`config.mk`:
```
export PLATFORM = asap7
export DESIGN_NAME = mips_lsu
export DESIGN_NICKNAME = d
export VERILOG_FILES = /design/src/rtl/mips_lsu_pkg.sv /design/src/rtl/mips_lsu_load_align.sv /design/src/rtl/mips_lsu.sv
export SDC_FILE = /design/constraint.sdc
export NUM_CORES = 1
export LEC_CHECK = 0
export BUFFER_PORTS_ARGS = -buffer_cell BUFx2_ASAP7_75t_R
export CORE_MARGIN = 1
export CORE_UTILIZATION = 40
export CORNER = WC
export CTS_BUF_LIST = BUFx2_ASAP7_75t_R
export CTS_CLUSTER_DIAMETER = 8
export DETAILED_ROUTE_END_ITERATION = 6
export PLACE_DENSITY = 0.67
export SLEW_MARGIN = 20
export SYNTH_ARGS = -nofsm -noshare
export SYNTH_HDL_FRONTEND = slang
export SYNTH_SLANG_ARGS = --single-unit
```
`constraint.sdc`:
```
# times in ps, capacitances in fF
create_clock -name clk -period 520 [get_ports clk]
set_clock_uncertainty 20 [all_clocks]
set_input_delay 78 -clock clk [delete_from_list [all_inputs] [get_ports clk]]
set_output_delay 78 -clock clk [all_outputs]
set_load 2 [all_outputs]
```
`src/rtl/mips_lsu_pkg.sv`:
```
// Shared types for the MIPS32 load/store unit: access size codes, FSM state
// encoding and the wait-counter width sized for the largest timeout (255).
package mips_lsu_pkg;

   localparam int MAX_WAIT_LIMIT = 255;
   localparam int CNT_W          = $clog2(MAX_WAIT_LIMIT + 1);

   localparam logic [1:0] SZ_BYTE = 2'd0;
   localparam logic [1:0] SZ_HALF = 2'd1;
   localparam logic [1:0] SZ_WORD = 2'd2;

   typedef enum logic [1:0] {
      ST_IDLE,
      ST_ACCESS,
      ST_RESP
   } lsu_state_t;

endpackage

```
`src/rtl/mips_lsu_load_align.sv`:
```
// Combinational load-data lane select and sign/zero extension.
// Half accesses always take their lane from ea[1]; size 3 behaves as word.
module lsu_load_align
   import mips_lsu_pkg::*;
(
   input  logic [31:0] mem_rdata,
   input  logic [1:0]  ea_lo,
   input  logic [1:0]  size,
   input  logic        uns,
   output logic [31:0] load_data
);

   logic [7:0]  lane_b;
   logic [15:0] lane_h;

   always_comb begin
      lane_b = 8'(mem_rdata >> {ea_lo, 3'b000});
      lane_h = ea_lo[1] ? mem_rdata[31:16] : mem_rdata[15:0];
      case (size)
         SZ_BYTE: load_data = {{24{lane_b[7] & ~uns}}, lane_b};
         SZ_HALF: load_data = {{16{lane_h[15] & ~uns}}, lane_h};
         default: load_data = mem_rdata;
      endcase
   end

endmodule

```
`src/rtl/mips_lsu.sv`:
```
// Multi-cycle load/store unit: forms ea = base + offset and runs one ready/valid
// memory transaction per request. Define MIPS_LSU_ALIGN_CHECK_EN to trap misaligned accesses.
//
// state     | meaning
// ST_IDLE   | req_ready high, waiting for req_valid
// ST_ACCESS | mem_req high, waiting for mem_ready or timeout
// ST_RESP   | one-cycle done pulse with error flags
module mips_lsu
   import mips_lsu_pkg::*;
#(
   parameter int MAX_WAIT = 15
) (
   input  logic        clk,
   input  logic        reset_n,
   input  logic        req_valid,
   output logic        req_ready,
   input  logic        req_store,
   input  logic [1:0]  req_size,
   input  logic        req_unsigned,
   input  logic [31:0] req_base,
   input  logic [31:0] req_offset,
   input  logic [31:0] req_wdata,
   output logic        mem_req,
   output logic        mem_we,
   output logic [31:0] mem_addr,
   output logic [3:0]  mem_wstrb,
   output logic [31:0] mem_wdata,
   input  logic        mem_ready,
   input  logic [31:0] mem_rdata,
   output logic        done,
   output logic [31:0] load_data,
   output logic        addr_err,
   output logic        bus_err
);

   localparam logic [CNT_W-1:0] WAIT_LAST = CNT_W'(MAX_WAIT - 1);

   lsu_state_t       state;
   logic [1:0]       ea_lo_q;
   logic [1:0]       size_q;
   logic             uns_q;
   logic             store_q;
   logic [CNT_W-1:0] wait_cnt;

   logic [31:0] ea;
   logic [3:0]  wstrb_fmt;
   logic [31:0] wdata_fmt;
   logic        misaligned;
   logic [31:0] align_data;

   assign ea = req_base + req_offset;

   always_comb begin
      case (req_size)
         SZ_BYTE: begin
            wstrb_fmt = 4'b0001 << ea[1:0];
            wdata_fmt = {4{req_wdata[7:0]}};
         end
         SZ_HALF: begin
            wstrb_fmt = ea[1] ? 4'b1100 : 4'b0011;
            wdata_fmt = {2{req_wdata[15:0]}};
         end
         default: begin
            wstrb_fmt = 4'b1111;
            wdata_fmt = req_wdata;
         end
      endcase
      if (!req_store) wstrb_fmt = 4'b0000;
   end

`ifdef MIPS_LSU_ALIGN_CHECK_EN
   always_comb begin
      case (req_size)
         SZ_BYTE: misaligned = 1'b0;
         SZ_HALF: misaligned = ea[0];
         default: misaligned = |ea[1:0];
      endcase
   end
`else
   assign misaligned = 1'b0;
`endif

   lsu_load_align u_load_align (
      .mem_rdata (mem_rdata),
      .ea_lo     (ea_lo_q),
      .size      (size_q),
      .uns       (uns_q),
      .load_data (align_data)
   );

   always_ff @(posedge clk) begin
      if (!reset_n) begin
         state     <= ST_IDLE;
         req_ready <= 1'b1;
         mem_req   <= 1'b0;
         mem_we    <= 1'b0;
         mem_addr  <= '0;
         mem_wstrb <= '0;
         mem_wdata <= '0;
         done      <= 1'b0;
         addr_err  <= 1'b0;
         bus_err   <= 1'b0;
         load_data <= '0;
         wait_cnt  <= '0;
         ea_lo_q   <= '0;
         size_q    <= '0;
         uns_q     <= 1'b0;
         store_q   <= 1'b0;
      end else begin
         case (state)
            ST_IDLE: begin
               if (req_valid) begin
                  ea_lo_q   <= ea[1:0];
                  size_q    <= req_size;
                  uns_q     <= req_unsigned;
                  store_q   <= req_store;
                  mem_addr  <= {ea[31:2], 2'b00};
                  mem_we    <= req_store;
                  mem_wstrb <= wstrb_fmt;
                  mem_wdata <= wdata_fmt;
                  wait_cnt  <= '0;
                  req_ready <= 1'b0;
                  if (misaligned) begin
                     state    <= ST_RESP;
                     done     <= 1'b1;
                     addr_err <= 1'b1;
                  end else begin
                     state   <= ST_ACCESS;
                     mem_req <= 1'b1;
                  end
               end
            end
            ST_ACCESS: begin
               if (mem_ready) begin
                  mem_req <= 1'b0;
                  done    <= 1'b1;
                  state   <= ST_RESP;
                  if (!store_q) load_data <= align_data;
               end else begin
                  wait_cnt <= wait_cnt + 1'b1;
                  // wait_cnt counts completed idle cycles; the last one aborts
                  if (wait_cnt == WAIT_LAST) begin
                     mem_req <= 1'b0;
                     done    <= 1'b1;
                     bus_err <= 1'b1;
                     state   <= ST_RESP;
                  end
               end
            end
            ST_RESP: begin
               done      <= 1'b0;
               addr_err  <= 1'b0;
               bus_err   <= 1'b0;
               req_ready <= 1'b1;
               state     <= ST_IDLE;
            end
            default: state <= ST_IDLE;
         endcase
      end
   end

endmodule
```
==> impl_metrics.env, run 1 <==
export IMPL_cts_sinks=118
export IMPL_slew_headroom=0.353
export IMPL_pwr_share_clk=0.221
export IMPL_core_um2=284
export IMPL_io_buffers=238
export IMPL_rows=62
export IMPL_clock_latency_ps=125
export IMPL_final_antenna_net_count=0
export IMPL_status="completed"
export IMPL_period_share=0.970
export IMPL_die_x_um=19.0
export IMPL_critPathArrivalTime_ps=586
export IMPL_syn2layout_area_growth_pct=19.3
export IMPL_cts_clk_slew_worst_paths_ps=56
export IMPL_crit_buf_inv=0
export IMPL_final_util=0.487
export IMPL_hold_viol=0
export IMPL_viasPerCell=7.04
export IMPL_critPathKind="reg2reg"
export IMPL_synth_warnings=1
export IMPL_slew_violations=0
export IMPL_cpMaxStageDelayCell="DFFHQNx1"
export IMPL_worst_r2r_cell_count=7
export IMPL_synth_top_area_frac=0.297
export IMPL_rrSetupSlack_ps=16
export IMPL_die_area_um2=362
export IMPL_place_gp_congestion=0.552
export IMPL_cp_top_family="simple AND/OR/NAND/NOR gates"
export IMPL_mappedNetlistArea_um2=116
export IMPL_rsz0062_at_grt="no"
export IMPL_min_to="mem_req$_SDFFE_PN0P_"
export IMPL_drtPass1Iterations=4
export IMPL_die_y_um=19.0
export IMPL_pwr_share_comb=0.365
export IMPL_worstPathRequired_ps=602
export IMPL_rr_startpoint="ea_lo_q[1]$_SDFFE_PN0P_"
export IMPL_multi_input_comb_area_um2=68.0
export IMPL_fillers=1537
export IMPL_wl_m2_mm=1.10
export IMPL_design_area_um2=138
export IMPL_antennaDiodeCount=0
export IMPL_initial_core_util=0.408
export IMPL_clock_fmax_mhz=1980
export IMPL_synth_seq_area_share=0.297
export IMPL_io_pins=242
export IMPL_cp_end_kind="register"
export IMPL_synth_area_per_cell_um2=0.119
export IMPL_yosysTopAreaCell="DFFHQNx1"
export IMPL_synth_distinct_cells=39
export IMPL_switching_share=0.337
export IMPL_synth_area_top_cells="DFFHQNx1, AND2x2, AO21x1"
export IMPL_htreeDepth=4
export IMPL_setup_viol=0
export IMPL_cts_buffer_depth=2
export IMPL_start_kind="register"
export IMPL_globalRouteOverflowTotal=0
export IMPL_m3WireLength_mm=1.38
export IMPL_min_period_ps=504
export IMPL_crit_path_max_incr_delay_ps=131
export IMPL_drt_iter0_markers=203
export IMPL_crit_fanout=16
export IMPL_fin_setup_tns_ps=0
export IMPL_crit_path_start="ea_lo_q[1]$_SDFFE_PN0P_"
export IMPL_ys_seq_elements=118
export IMPL_vdd_drop_max_mv=1.25
export IMPL_postCtsSetupRepairBufs=0
export IMPL_crit_chain="AND2x2, AO21x1, NOR2x1, OR3x1, OAI21x1, OR2x2, OA21x2"
export IMPL_tightest_slew_ps=207
export IMPL_drv_cap=0
export IMPL_whs_path_depth=3
export IMPL_drive_above_1_share=0.580
export IMPL_synth_cells=975
export IMPL_grt_max_degree=97
export IMPL_register_area_um2=34.4
export IMPL_worstHoldStart="reset_n"
export IMPL_p_switching_uw=197
export IMPL_dpl_cell_area_um2=132
export IMPL_route_detailed_drc=0
export IMPL_timing_rr_end="load_data[28]$_SDFFE_PN0P_"
export IMPL_p_per_area_nw_per_um2=4240
export IMPL_fin_cells=1348
export IMPL_final_nets=1348
export IMPL_cts_tree="done"
export IMPL_p_int_uw=386
export IMPL_power_leakage_uw=1.69
export IMPL_ctsResizeCount=0
export IMPL_wl_mm=2.93
export IMPL_numPlacedInstances=1264
export IMPL_seqPwrFrac=0.414
export IMPL_clockRootBuffer="BUFx2"
export IMPL_vias=9489
export IMPL_grt_use_total=0.0962
export IMPL_postCtsHoldBufs=26
export IMPL_numCtsBuffers=17
export IMPL_grt_pass1_wl_mm=4.49
export IMPL_hold_class="in2reg"
export IMPL_m4WireLength_um=320
export IMPL_grt_pass1_vias=8768
export IMPL_place_hpwl_mm=2.28
export IMPL_wire_per_inst_um=2.17
==> routing by layer <==
layer,global-route usage,up-vias,share of wire
M6,0,0,0
M1,-,3787,-
M4,0.0320,125,0.11
M5,0.0311,0,0.044
M3,0.188,632,0.47
M2,0.219,4945,0.38
M7,0,-,0
==> power by group through the flow <==
stage | logic [uW] | clock network [uW] | registers [uW]
floorplan | 161 | 0 | 250
global placement | 208 | 0 | 251
detailed placement | 208 | 0 | 251
CTS | 212 | 131 | 242
global route | 224 | 139 | 243
finish | 213 | 129 | 242
==> tightest hold or removal path: stages <==
cell and delay, ps:
BUFx3 23, INVx1 54, AOI21x1 27
==> cell usage in the layout, fill, tap and decap left out, types with 13 or more instances in the layout <==
| cell type | count |
|---|---|
| AO221x1 | 37 |
| XOR2x2 | 46 |
| OA21x2 | 61 |
| AND4x1 | 13 |
| INVx1 | 128 |
| DFFHQNx1 | 118 |
| OR2x2 | 35 |
| OA211x2 | 71 |
| AO21x1 | 101 |
| MAJx2 | 27 |
| BUFx2 | 328 |
| NAND2x1 | 16 |
| AND3x1 | 31 |
| AND2x2 | 100 |
==> final cells by class <==
cell class                 instances  area share
clock buffer                      17     0.00897
clock inverter                    15      0.0111
inverter                         129      0.0410
multi-input combinational        624       0.492
sequential                       118       0.249
tap                              124      0.0262
tie                                3    0.000950
timing repair buffer             318       0.170
==> kinds of logic after synthesis <==
group | after synthesis | synth area share
simple gates | 230 | 0.179
buf+inv | 232 | 0.116
fa+ha+maj | 28 | 0.0324
other cells | 1 | 0.000378
flops | 118 | 0.297
compound gates | 311 | 0.299
xor+xnor | 55 | 0.0762
==> stage by stage <==
stage | setup WS [ps] | hold slack [ps] | total power, uW
after floorplan | -7.92 | 54.2 | 412
after global placement | -31.9 | 57.4 | 459
after detailed placement | -33.4 | 58.5 | 460
after CTS | 20.8 | 0.144 | 585
after global routing | 3.71 | 1.64 | 606
final | 15.8 | 11.6 | 585
==> synth_stat cells <==
master and count:
OA21x2 61, OR2x4 1, AOI21x1 5, AOI221x1 2
OR3x1 9, XNOR2x2 9, BUFx2 99, DFFHQNx1 118
OR2x2 35, NAND3x1 1, AOI211x1 6, AND5x1 2
AO221x1 37, OA31x2 1, TIELOx1 1, AND4x2 1
AO21x1 101, OAI21x1 5, AND2x4 1, AND4x1 13
AO211x2 3, AND3x1 31, NAND2x1 16, INVx2 1
INVx1 128, OR3x2 1, BUFx3 1, AND2x2 101
MAJx2 27, FAx1 1, XOR2x2 46, BUFx6f 3
OA211x2 71, NOR2x1 9, OAI22x1 1, AO32x1 8
AND3x2 1, AO22x1 10, OR4x1 8
==> worst max-delay path by stage <==
stage | endpoint | slack, ps | cells after the start
floorplan | mem_addr[28]$_SDFFE_PN0P_ | -8 | 10
global placement | mem_addr[28]$_SDFFE_PN0P_ | -32 | 10
detailed placement | mem_addr[28]$_SDFFE_PN0P_ | -33 | 10
CTS | load_data[23]$_SDFFE_PN0P_ | 21 | 7
global route | load_data[28]$_SDFFE_PN0P_ | 4 | 7
finish | load_data[28]$_SDFFE_PN0P_ | 16 | 7
==> sequential cells by signal, indices dropped and copies added (netlist names), 2 cells and up <==
name / flops
ea_lo_q: 2
mem_wdata: 32
size_q: 2
wait_cnt: 8
mem_addr: 30
state: 2
mem_wstrb: 4
load_data: 32
Note: power is estimated with default switching activity, not from simulation.
==> run 2: changes to the inputs <==
- CELL_PAD_IN_SITES_DETAIL_PLACEMENT: unset -> 1
- CELL_PAD_IN_SITES_GLOBAL_PLACEMENT: unset -> 1
- CORE_UTILIZATION: 40 -> 38
- PLACE_DENSITY: 0.67 -> unset
- PLACE_DENSITY_LB_ADDON: unset -> 0.1
==> run 2 against run 1 <==
Global-route usage is 0.28 points higher. Via count rose by 0.51%. Clock-buffer cell count up 1. Register-to-register slack better by 23 ps. Final cell count rose by 0.15%. Total power down 2.2%. Final area shrank 0.36%. Die area increased by 4.7%. Critical path depth unchanged.
==> impl_metrics.env, run 2 (same netlist as run 1, synthesis figures left out) <==
export IMPL_status="completed"
export IMPL_clock_latency_ps=126
export IMPL_pwr_share_comb=0.375
export IMPL_final_antenna_net_count=0
export IMPL_cp_end_kind="register"
export IMPL_cts_tree="done"
export IMPL_grt_max_degree=70
export IMPL_seqPwrFrac=0.424
export IMPL_hold_class="in2reg"
export IMPL_initial_core_util=0.385
export IMPL_vdd_drop_max_mv=1.14
export IMPL_switching_share=0.330
export IMPL_wl_mm=3.15
export IMPL_viasPerCell=7.06
export IMPL_route_detailed_drc=0
export IMPL_wire_per_inst_um=2.34
export IMPL_io_buffers=238
export IMPL_syn2layout_area_growth_pct=18.8
export IMPL_rows=64
export IMPL_clock_fmax_mhz=2080
export IMPL_setup_viol=0
export IMPL_drv_cap=0
export IMPL_cts_buffer_depth=2
export IMPL_drtPass1Iterations=4
export IMPL_p_int_uw=381
export IMPL_slew_violations=0
export IMPL_rsz0062_at_grt="no"
export IMPL_globalRouteOverflowTotal=0
export IMPL_vias=9537
export IMPL_critPathArrivalTime_ps=563
export IMPL_postCtsHoldBufs=27
export IMPL_period_share=0.926
export IMPL_drt_iter0_markers=260
export IMPL_grt_pass1_wl_mm=4.76
export IMPL_cts_sinks=118
export IMPL_mostFrequentLayoutCells="BUFx2, INVx1, DFFHQNx1"
export IMPL_min_period_ps=482
export IMPL_final_common_cell="BUFx2"
export IMPL_die_area_um2=379
export IMPL_fin_setup_tns_ps=0
export IMPL_p_total_uw=572
export IMPL_top_regs="load_data (32), mem_wdata (32), mem_addr (30)"
export IMPL_final_util=0.458
export IMPL_p_switching_uw=189
export IMPL_crit_fanout=6
export IMPL_ctsResizeCount=0
export IMPL_pwr_share_clk=0.201
export IMPL_die_y_um=19.5
export IMPL_postCtsSetupRepairBufs=0
export IMPL_place_hpwl_mm=2.46
export IMPL_slew_headroom=0.354
export IMPL_start_kind="register"
export IMPL_clockRootBuffer="BUFx2"
export IMPL_worstPathRequired_ps=602
export IMPL_drive_above_1_share=0.579
export IMPL_critPathKind="reg2reg"
export IMPL_antennaDiodeCount=0
export IMPL_hold_viol=0
export IMPL_grt_pass1_vias=9151
export IMPL_io_pins=242
export IMPL_numCtsBuffers=17
export IMPL_die_x_um=19.5
export IMPL_core_um2=300
export IMPL_grt_use_total=0.0991
export IMPL_p_per_area_nw_per_um2=4150
export IMPL_final_nets=1348
export IMPL_htreeDepth=4
export IMPL_power_leakage_uw=1.69
export IMPL_place_gp_congestion=0.536
export IMPL_cts_clk_slew_worst_paths_ps=53
export IMPL_tightest_slew_ps=207
-- run 2: changes by cell type in the layout (fill, tap and decap cells not counted), sizes merged --
cell     before  now
BUF         335  336
CKINVDC       1    0
INV         143  141
-- run 2: area by class of cell --
class / instances / area [um2]
clock inverter: 12 / 0.816
clock buffer: 18 / 1.31
timing repair buffer: 318 / 23.5
sequential: 118 / 34.4
tie: 3 / 0.131
multi-input combinational: 624 / 68.0
fill: 2185 / 163
tap: 128 / 3.73
inverter: 129 / 5.66
-- run 2: power groups by stage --
stage          logic [uW]  clock network (uW)  registers, uW
3_5_place_dp          210                   0            251
4_1_cts               214                 118            242
5_1_grt               226                 125            243
3_3_place_gp          210                   0            251
2_1_floorplan         161                   0            250
6_report              214                 115            242
-- run 2: final timing paths --
check / startpoint / endpoint / slack [ps] / cells past startpoint
min reg2reg: mem_addr[8]$_SDFFE_PN0P_ / mem_addr[8]$_SDFFE_PN0P_ / 57 / 1
min: mem_rdata[19] / load_data[19]$_SDFFE_PN0P_ / 16 / 4
max: state[0]$_SDFFE_PN0P_ / wait_cnt[7]$_SDFFE_PN0P_ / 38 / 7
max reg2reg: state[0]$_SDFFE_PN0P_ / wait_cnt[7]$_SDFFE_PN0P_ / 38 / 7
-- run 2: critical path, cell delays in order, from the launching register on --
cell	delay, ps
DFFHQNx1	100
INVx2	28
AO21x1	43
OR3x1	52
OR4x1	78
OR3x1	57
XOR2x2	53
AND2x2	28
-- run 2: through the flow --
step / setup WS (ps) / cell area (um2) / std cells / hold slack [ps]
floorplan: -7.92 / 116 / 977 / 54.2
global placement: -22.3 / 132 / 1269 / 57.0
detailed placement: -22.2 / 132 / 1269 / 58.2
CTS: 35.1 / 136 / 1326 / 0.0169
global route: 26.4 / 138 / 1350 / 0.0000278
finish: 38.5 / 138 / 1350 / 15.9
-- run 2: layer usage --
layer  vias up  GRT usage  wire length, um
M1        3785          -                -
M2        5174      0.214             1270
M3         438      0.204             1520
M4         140     0.0288              202
M5           0     0.0350              159
M6           0          0                0
M7           -          0                0
==> run 3: changes to the inputs <==
- BUFFER_PORTS_ARGS: -buffer_cell BUFx2_ASAP7_75t_R -> unset
- CORE_UTILIZATION: 38 -> 40
- DONT_BUFFER_PORTS: unset -> 1
==> run 3 against run 2 <==
Worst hold slack worse by 4.0 ps. Sequential cell count did not move. Clock-buffer cell count fell by 1. First-iteration DRC count shrank 8.8%. Via count fell by 3.1%. Core utilization fell by 0.19 points. Global-route usage increased by 0.56 points. Register-to-register slack worse by 13 ps. Sequential share of layout area up 1.6 points.
==> impl_metrics.env, run 3 (same netlist as run 1, synthesis figures left out) <==
export IMPL_drt_iter0_markers=237
export IMPL_cts_clk_slew_worst_paths_ps=51
export IMPL_place_ws_ps=-4.20
export IMPL_numCtsBuffers=17
export IMPL_place_gp_congestion=0.561
export IMPL_tightest_slew_ps=242
export IMPL_mostFrequentLayoutCells="BUFx2, INVx1, DFFHQNx1"
export IMPL_final_nets=1233
export IMPL_final_common_cell="BUFx2"
export IMPL_drv_cap=0
export IMPL_cts_tree="done"
export IMPL_register_area_um2=34.4
export IMPL_clock_latency_ps=125
export IMPL_period_share=0.950
export IMPL_die_area_um2=362
export IMPL_use_m2=0.207
export IMPL_grt_pass1_vias=8742
export IMPL_rsz0062_at_grt="no"
export IMPL_grt_use_total=0.105
export IMPL_die_x_um=19.0
export IMPL_wire_per_inst_um=2.64
export IMPL_grt_max_degree=97
export IMPL_cts_sinks=118
export IMPL_vdd_drop_max_mv=1.53
export IMPL_syn2layout_area_growth_pct=11.8
export IMPL_grt_pass1_wl_mm=4.78
export IMPL_htreeDepth=4
export IMPL_start_kind="register"
export IMPL_core_um2=284
export IMPL_top_regs="load_data (32), mem_wdata (32), mem_addr (30)"
export IMPL_setup_viol=0
export IMPL_postCtsSetupRepairBufs=0
export IMPL_cp_end_kind="register"
export IMPL_hold_viol=0
export IMPL_route_detailed_drc=0
export IMPL_globalRouteOverflowTotal=0
export IMPL_die_y_um=19.0
export IMPL_wl_mm=3.26
export IMPL_worstPathRequired_ps=603
export IMPL_clock_fmax_mhz=2020
export IMPL_fillers=1970
export IMPL_place_hpwl_mm=2.37
export IMPL_rows=62
export IMPL_initial_core_util=0.408
export IMPL_slew_violations=0
export IMPL_final_antenna_net_count=0
export IMPL_hold_class="in2reg"
export IMPL_io_buffers=0
export IMPL_grt_m4_usage=0.0416
export IMPL_fin_ws_ps=25.8
export IMPL_min_period_ps=494
export IMPL_holdWs_ps=12.0
export IMPL_critPathKind="reg2reg"
export IMPL_power_leakage_uw=1.53
export IMPL_busiest_layer="M3"
export IMPL_viasPerCell=7.49
export IMPL_clockRootBuffer="BUFx2"
export IMPL_postCtsHoldBufs=129
export IMPL_m3_usage=0.221
export IMPL_multi_input_comb_area_um2=68.0
export IMPL_p_per_area_nw_per_um2=4310
export IMPL_vias=9240
export IMPL_cts_buffer_depth=2
export IMPL_drive_above_1_share=0.537
export IMPL_slew_headroom=0.242
export IMPL_antennaDiodeCount=0
export IMPL_io_pins=242
export IMPL_critPathArrivalTime_ps=577
export IMPL_drtPass1Iterations=6
export IMPL_crit_fanout=6
export IMPL_rrSetupSlack_ps=26
export IMPL_status="completed"
==> run 3: cell types whose count changed in the layout (fill, tap and decap cells not counted), sizes merged <==
cell and delta:
BUF -116, INV +3
==> run 3: routing by layer <==
metal | vias to the layer above | part of all wire | wire (um)
M1 | 3557 | - | -
M2 | 4986 | 0.35 | 1150
M3 | 545 | 0.49 | 1610
M4 | 152 | 0.098 | 319
M5 | 0 | 0.056 | 182
M6 | 0 | 0 | 0
M7 | - | 0 | 0
==> run 3: path summary, 6_finish.rpt <==
| check | start | end | cells past startpoint |
|---|---|---|---|
| worst max-delay path | state[0]$_SDFFE_PN0P_ | wait_cnt[7]$_SDFFE_PN0P_ | 7 |
| worst max register to register | state[0]$_SDFFE_PN0P_ | wait_cnt[7]$_SDFFE_PN0P_ | 7 |
| worst min register to register | mem_addr[8]$_SDFFE_PN0P_ | mem_addr[8]$_SDFFE_PN0P_ | 1 |
| worst min-delay path | req_offset[30] | mem_addr[30]$_SDFFE_PN0P_ | 4 |
==> run 3: layout make-up <==
class                   instances  area share
inverters                     129      0.0437
tie cells                       3     0.00101
well taps                     124      0.0279
clock buffers                  17     0.00957
clock inverters                15     0.00867
repair buffers                203       0.118
multi-input cells             624       0.525
flip-flops and latches        118       0.266
==> run 3: metrics by stage <==
stage,std cells,utilization,power (uW),setup TNS [ps],instance area [um2]
floorplan,977,-,412,-7.92,116
global placement,1016,0.400,419,-1.03,113
detailed placement,1016,0.400,421,-4.20,113
CTS,1177,0.442,556,0,125
global route,1233,0.456,580,0,129
finish,1233,0.456,558,0,129
==> run 3: critical path, stage by stage (launching register included) <==
cell	delay, ps
DFFHQNx1	108
INVx2	31
AO21x1	44
OR3x1	51
OR4x1	80
OR3x1	58
XOR2x2	53
AND2x2	28
==> run 3: report_power, final <==
part,switching [uW],internal (uW),total [uW]
logic,92.8,101,195
registers,6.47,235,242
clock network,85.5,35.2,121
total,185,372,558
